--- config.mk ---
export PLATFORM = ihp-sg13g2
export DESIGN_NAME = pc_sequencer_flat
export DESIGN_NICKNAME = d
export VERILOG_FILES = /design/src/rtl/pc_sequencer_if.sv /design/src/rtl/pc_sequencer.sv /design/src/flat_wrapper.sv
export SDC_FILE = /design/constraint.sdc
export NUM_CORES = 1
export LEC_CHECK = 0
export BUFFER_PORTS_ARGS = -buffer_cell sg13g2_buf_4
export CAP_MARGIN = 20
export CELL_PAD_IN_SITES_DETAIL_PLACEMENT = 1
export CELL_PAD_IN_SITES_GLOBAL_PLACEMENT = 1
export CORE_ASPECT_RATIO = 1.25
export CORE_MARGIN = 24
export CORE_UTILIZATION = 48
export DETAILED_ROUTE_END_ITERATION = 12
export PLACE_DENSITY = 0.82
export RECOVER_POWER = 50
export SLEW_MARGIN = 20
export SYNTH_ARGS = -nofsm -noshare
export SYNTH_HDL_FRONTEND = slang
export SYNTH_SLANG_ARGS = --single-unit
--- constraint.sdc ---
create_clock -name i_clk -period 1.5 [get_ports i_clk]
set_input_delay 0.15 -clock i_clk [delete_from_list [all_inputs] [get_ports i_clk]]
set_output_delay 0.15 -clock i_clk [all_outputs]
set_load 0.005 [all_outputs]
--- src/rtl/pc_sequencer_if.sv ---
// Fetch-stage control bundle between the control decoder (master) and the
// program-counter sequencer (slave).
interface pc_sequencer_if #(
  parameter int ADDR_W      = 13,
  parameter int STACK_DEPTH = 8,
  parameter int OFF_W       = 8
);
  localparam int DEPTH_W = $clog2(STACK_DEPTH + 1);

  logic                stall;
  logic [2:0]          op;
  logic [ADDR_W-1:0]   target;
  logic [OFF_W-1:0]    offset;
  logic                clrErr;
  logic [ADDR_W-1:0]   pc;
  logic [ADDR_W-1:0]   stackTop;
  logic [DEPTH_W-1:0]  depth;
  logic                full;
  logic                empty;
  logic                overflow;
  logic                underflow;

  modport master (
    output stall, op, target, offset, clrErr,
    input  pc, stackTop, depth, full, empty, overflow, underflow
  );

  modport slave (
    input  stall, op, target, offset, clrErr,
    output pc, stackTop, depth, full, empty, overflow, underflow
  );
endinterface

--- src/rtl/pc_sequencer.sv ---
// Program-counter sequencer with a hardware call/return stack and sticky
// overflow/underflow flags. Define PCSEQ_REL_BRANCH_EN to enable relative branches.
module pc_sequencer #(
  parameter int                ADDR_W      = 13,
  parameter int                STACK_DEPTH = 8,
  parameter int                OFF_W       = 8,
  parameter logic [ADDR_W-1:0] RESET_VEC   = '0
) (
  input logic          i_clk,
  input logic          i_rst,
  pc_sequencer_if.slave bus
);
  localparam int DEPTH_W = $clog2(STACK_DEPTH + 1);
  localparam int IDX_W   = (STACK_DEPTH > 1) ? $clog2(STACK_DEPTH) : 1;

  typedef enum logic [2:0] {
    OP_HOLD   = 3'b000,
    OP_INC    = 3'b001,
    OP_JMP    = 3'b010,
    OP_BRANCH = 3'b011,
    OP_CALL   = 3'b100,
    OP_RET    = 3'b101
  } op_e;

  logic [ADDR_W-1:0]  pc_q, pc_d;
  logic [DEPTH_W-1:0] depth_q, depth_d;
  logic               overflow_q, overflow_d;
  logic               underflow_q, underflow_d;
  logic [ADDR_W-1:0]  stack_q [STACK_DEPTH];

  logic               full, empty, push;
  logic [IDX_W-1:0]   topIdx, pushIdx;
  logic [ADDR_W-1:0]  pcInc, stackTop;

  assign full     = (depth_q == DEPTH_W'(STACK_DEPTH));
  assign empty    = (depth_q == '0);
  assign topIdx   = IDX_W'(depth_q - DEPTH_W'(1));
  assign pushIdx  = IDX_W'(depth_q);
  assign pcInc    = pc_q + ADDR_W'(1);
  assign stackTop = empty ? '0 : stack_q[topIdx];

`ifdef PCSEQ_REL_BRANCH_EN
  logic [ADDR_W-1:0] offExt;
  assign offExt = ADDR_W'($signed(bus.offset));
`else
  // Offset is deliberately ignored when relative branches are compiled out.
  logic unusedOffset;
  assign unusedOffset = ^bus.offset;
`endif

  always_comb begin
    pc_d        = pc_q;
    depth_d     = depth_q;
    push        = 1'b0;
    overflow_d  = overflow_q & ~bus.clrErr;
    underflow_d = underflow_q & ~bus.clrErr;
    if (!bus.stall) begin
      case (bus.op)
        OP_INC: pc_d = pcInc;
        OP_JMP: pc_d = bus.target;
`ifdef PCSEQ_REL_BRANCH_EN
        OP_BRANCH: pc_d = pc_q + offExt;
`else
        OP_BRANCH: pc_d = pcInc;
`endif
        OP_CALL: begin
          if (full) begin
            overflow_d = 1'b1;
          end else begin
            push    = 1'b1;
            depth_d = depth_q + DEPTH_W'(1);
            pc_d    = bus.target;
          end
        end
        OP_RET: begin
          if (empty) begin
            underflow_d = 1'b1;
          end else begin
            pc_d    = stackTop;
            depth_d = depth_q - DEPTH_W'(1);
          end
        end
        default: pc_d = pc_q;
      endcase
    end
  end

  always_ff @(posedge i_clk or posedge i_rst) begin
    if (i_rst) begin
      pc_q        <= RESET_VEC;
      depth_q     <= '0;
      overflow_q  <= 1'b0;
      underflow_q <= 1'b0;
    end else begin
      pc_q        <= pc_d;
      depth_q     <= depth_d;
      overflow_q  <= overflow_d;
      underflow_q <= underflow_d;
    end
  end

  // Storage is not reset; an empty stack masks stale contents on stackTop.
  always_ff @(posedge i_clk) begin
    if (push) begin
      stack_q[pushIdx] <= pcInc;
    end
  end

  assign bus.pc        = pc_q;
  assign bus.depth     = depth_q;
  assign bus.stackTop  = stackTop;
  assign bus.full      = full;
  assign bus.empty     = empty;
  assign bus.overflow  = overflow_q;
  assign bus.underflow = underflow_q;
endmodule

--- src/flat_wrapper.sv ---
// flat-port wrapper written by rule: the top's interface ports become plain ports
module pc_sequencer_flat 
#(
  parameter int                ADDR_W      = 13,
  parameter int                STACK_DEPTH = 8,
  parameter int                OFF_W       = 8,
  parameter logic [ADDR_W-1:0] RESET_VEC   = '0
)
  (i_clk, i_rst, bus_stall, bus_op, bus_target, bus_offset, bus_clrErr, bus_pc, bus_stackTop, bus_depth, bus_full, bus_empty, bus_overflow, bus_underflow);
  pc_sequencer_if #(.ADDR_W(ADDR_W), .STACK_DEPTH(STACK_DEPTH), .OFF_W(OFF_W)) bus_i ();
  input logic i_clk;
  input logic i_rst;
  input wire logic [$bits(bus_i.stall)-1:0] bus_stall;
  input wire logic [$bits(bus_i.op)-1:0] bus_op;
  input wire logic [$bits(bus_i.target)-1:0] bus_target;
  input wire logic [$bits(bus_i.offset)-1:0] bus_offset;
  input wire logic [$bits(bus_i.clrErr)-1:0] bus_clrErr;
  output wire logic [$bits(bus_i.pc)-1:0] bus_pc;
  output wire logic [$bits(bus_i.stackTop)-1:0] bus_stackTop;
  output wire logic [$bits(bus_i.depth)-1:0] bus_depth;
  output wire logic [$bits(bus_i.full)-1:0] bus_full;
  output wire logic [$bits(bus_i.empty)-1:0] bus_empty;
  output wire logic [$bits(bus_i.overflow)-1:0] bus_overflow;
  output wire logic [$bits(bus_i.underflow)-1:0] bus_underflow;
  assign bus_i.stall = bus_stall;
  assign bus_i.op = bus_op;
  assign bus_i.target = bus_target;
  assign bus_i.offset = bus_offset;
  assign bus_i.clrErr = bus_clrErr;
  assign bus_pc = bus_i.pc;
  assign bus_stackTop = bus_i.stackTop;
  assign bus_depth = bus_i.depth;
  assign bus_full = bus_i.full;
  assign bus_empty = bus_i.empty;
  assign bus_overflow = bus_i.overflow;
  assign bus_underflow = bus_i.underflow;
  pc_sequencer #(.ADDR_W(ADDR_W), .STACK_DEPTH(STACK_DEPTH), .OFF_W(OFF_W), .RESET_VEC(RESET_VEC)) u_core (.i_clk(i_clk), .i_rst(i_rst), .bus(bus_i));
endmodule
==> run summary <==
DRT antenna net count: 0
Hold Path Class: input port to flop
largest net degree at the start of global routing: 17
wire per inst: 43.2 microns
residual DRC count: 0
synthesized instance count: 613
dpl hpwl: 19300 microns
floorplan row count: 44
Primary FF master, synth: dfrbpq_1
Slew HR: 0.822
TritonCTS buffer count: 49
CTS tree: done
Post-synth top cells: 123 x dfrbpq_1, 83 x nand2_1, 83 x o21ai_1
WL Metal2: 20000 microns
Power Dens Cells: 1070 mW/mm^2
Final setup viols: 37
Die Area: 0.0407 sq mm
CP Capture Type: output port
clk slew on worst S/H paths: 30 ps
final std cells w/o fill: 910
max-fanout violation count: 1
DR vias/cell: 7.28
synthesized area: 0.0113 sq mm
Tot GR Track Use: 0.111
H-tree lvl count: 5
Metal3 wire len: 15400 microns
Max IR drop VDD: 19.0 mV
leakage: 0.484 uW
vias post-DR: 6622
Yosys reg bits: 123
well tap count: 0
initial antenna violation count: 0
area of the multi-input gates: 0.00465 sq mm
Cell variety after synth: 34
vias in the first global route: 6126
max-slew violations: 0
total global routing overflow: 0
area delta synth->final: 36.9%
Final Hold Slack: 37.8 ps
GR Layer Usage Metal4: 0.00863
grt Metal3 use: 0.156
Layout Skew: 13.9 ps
ant diodes: 0
Req. time, crit path: 1350 ps
main area contributors after synthesis: dfrbpq_1 53%, mux4_1 8.4%, o21ai_1 6.7%
WL final: 39300 microns
Yosys top cell area share: 0.533
max-cap violations: 0
Port Buffers: 53
Die Y: 220 microns
nets: 935
Bufs on Longest Clock Path: 3
Sequential Area: 0.00603 sq mm
placed cells: 797
Metal4 Routed Length: 3900 microns
Final WS setup: -251 ps
clock net sink count: 123
fin crit share: 1.17
crit path time final: 1750 ps
clock root buffer: buf_8
fillcell total: 1357
setup TNS: -4530 ps
first-pass GRT wire length: 50000 microns
WS Path Type: flop to output port
Synth warnings: 1
gpl congestion: 0.520
DR pass1 iterations: 4
fraction of layout cells with a size suffix above 1: 0.190
top-count cell post-synth: dfrbpq_1
FMAX: 571 MHz
Core ar.: 0.0228 sq mm
sequential-to-total area share from yosys stat: 0.533
WP data arrival: 1600 ps
worst-path fanout max: 6
Worst Max-Slew Pin Slew: 448 ps
RSZ-0062 raised after global routing: yes
largest area contributor in the netlist: dfrbpq_1
Crit path buffers/inverters: 4
critical path's largest stage delay: 220 ps
status: finished with violations
clock latency on the worst-skew pair: 370 ps
Die X: 185 microns
failing checks: max-fanout violations, negative setup slack
Worst setup SP type: flop
CP delay by family, top: buffers and inverters
endpoints failing hold: 0
Worst path slowest cell: dfrbpq_2
Global Route Metal2 Usage: 0.297
initial DRC count: 610
Post-Syn Area per Cell: 18.5 sq um
GR peak layer: Metal2
IO Count: 62
critical path cell sequence: buf_8 -> o21ai_1 -> buf_1 -> nand2_2 -> buf_2 -> mux2_2 -> and2_1 -> buf_4
Initial Util: 0.496
worst slack, placed: 27.7 ps
## worst min-delay path, delay by kind of cell
| family | cells | cell delay, ps |
|---|---|---|
| compound gates | 1 | 80 |
| simple gates | 1 | 50 |
| buf+inv | 1 | 90 |
## registers in the layout, summed over array words and instances (netlist names)
signal and flops:
u_core.bus.pc 13, u_core.bus.depth 4, u_core.stack_q 104, u_core.bus.underflow 1, u_core.bus.overflow 1
## area by class of cell
| class | instances | area share |
|---|---|---|
| clock buffers | 49 | 0.0971 |
| clock inverters | 5 | 0.00176 |
| inverters | 23 | 0.00890 |
| multi-input cells | 413 | 0.300 |
| flip-flops and latches | 123 | 0.389 |
| tie cells | 104 | 0.0487 |
| repair buffers | 193 | 0.154 |
## report_power, final
| group | switching (uW) | internal (uW) |
|---|---|---|
| combinational | 2640 | 2640 |
| sequential | 643 | 5990 |
| clock | 1440 | 3170 |
| total | 4720 | 11800 |
## repair_timing
action                                  4_1_cts  5_1_grt
hold buffers                                  0        1
pin swaps                                    14       31
endpoints found under the hold margin         0        1
gates resized for setup                      25       54
endpoints found under the setup margin       20       67
setup buffers                                34       32
## stage by stage
step	util	area, sq um	power, uW
global placement	0.572	13100	10200
floorplan	-	12100	8810
global route	0.678	15500	17000
detailed placement	0.572	13100	10400
finish	0.678	15500	16500
CTS	0.658	15000	15500
## kinds of logic after synthesis
| logic type | synth area share |
|---|---|
| XOR/XNOR | 0.0295 |
| other | 0.000641 |
| AO/OA/AOI/OAI | 0.126 |
| flip-flops | 0.533 |
| multiplexers | 0.0986 |
| buffers and inverters | 0.0589 |
| AND/OR/NAND/NOR | 0.153 |
## worst paths after layout
path                                              to  slack, ps  depth (start not counted)                  from
worst max-delay path                 bus_stackTop[1]       -250                          8   u_core.bus.depth[1]
worst min-delay path            u_core.bus.underflow         40                          3             bus_stall
worst max register to register      u_core.bus.pc[5]       -190                         13   u_core.bus.depth[0]
worst min register to register  u_core.stack_q[7][4]        290                          2  u_core.stack_q[7][4]
max in group asynchronous          u_core.bus.pc[10]        850                          3                 i_rst
min in group asynchronous        u_core.bus.overflow        320                          2                 i_rst
## metal layers
metal   share of wire  up-vias
Metal5        0.00048        -
Metal4          0.099        4
Metal3           0.39      470
Metal2           0.51     3397
Metal1              -     2751
## cell usage in the layout, fill, tap and decap left out, types with 4 or more instances in the layout
cell type	count
dfrbpq_1	120
tiehi	104
o21ai_1	83
nand2_1	81
buf_1	77
buf_8	57
buf_4	47
nor2_1	46
a21oi_1	41
buf_2	26
mux4_1	25
inv_1	23
xnor2_1	20
nand3_1	20
buf_16	18
dlygate4sd2_1	16
and2_1	13
a221oi_1	10
a22oi_1	10
nand2b_1	9
nand4_1	8
mux2_2	5
nor4_1	5
or2_1	4
a21o_1	4
inv_2	4
nor3_1	4
mux2_1	4
No activity file was read; power rests on OpenSTA's default activity.
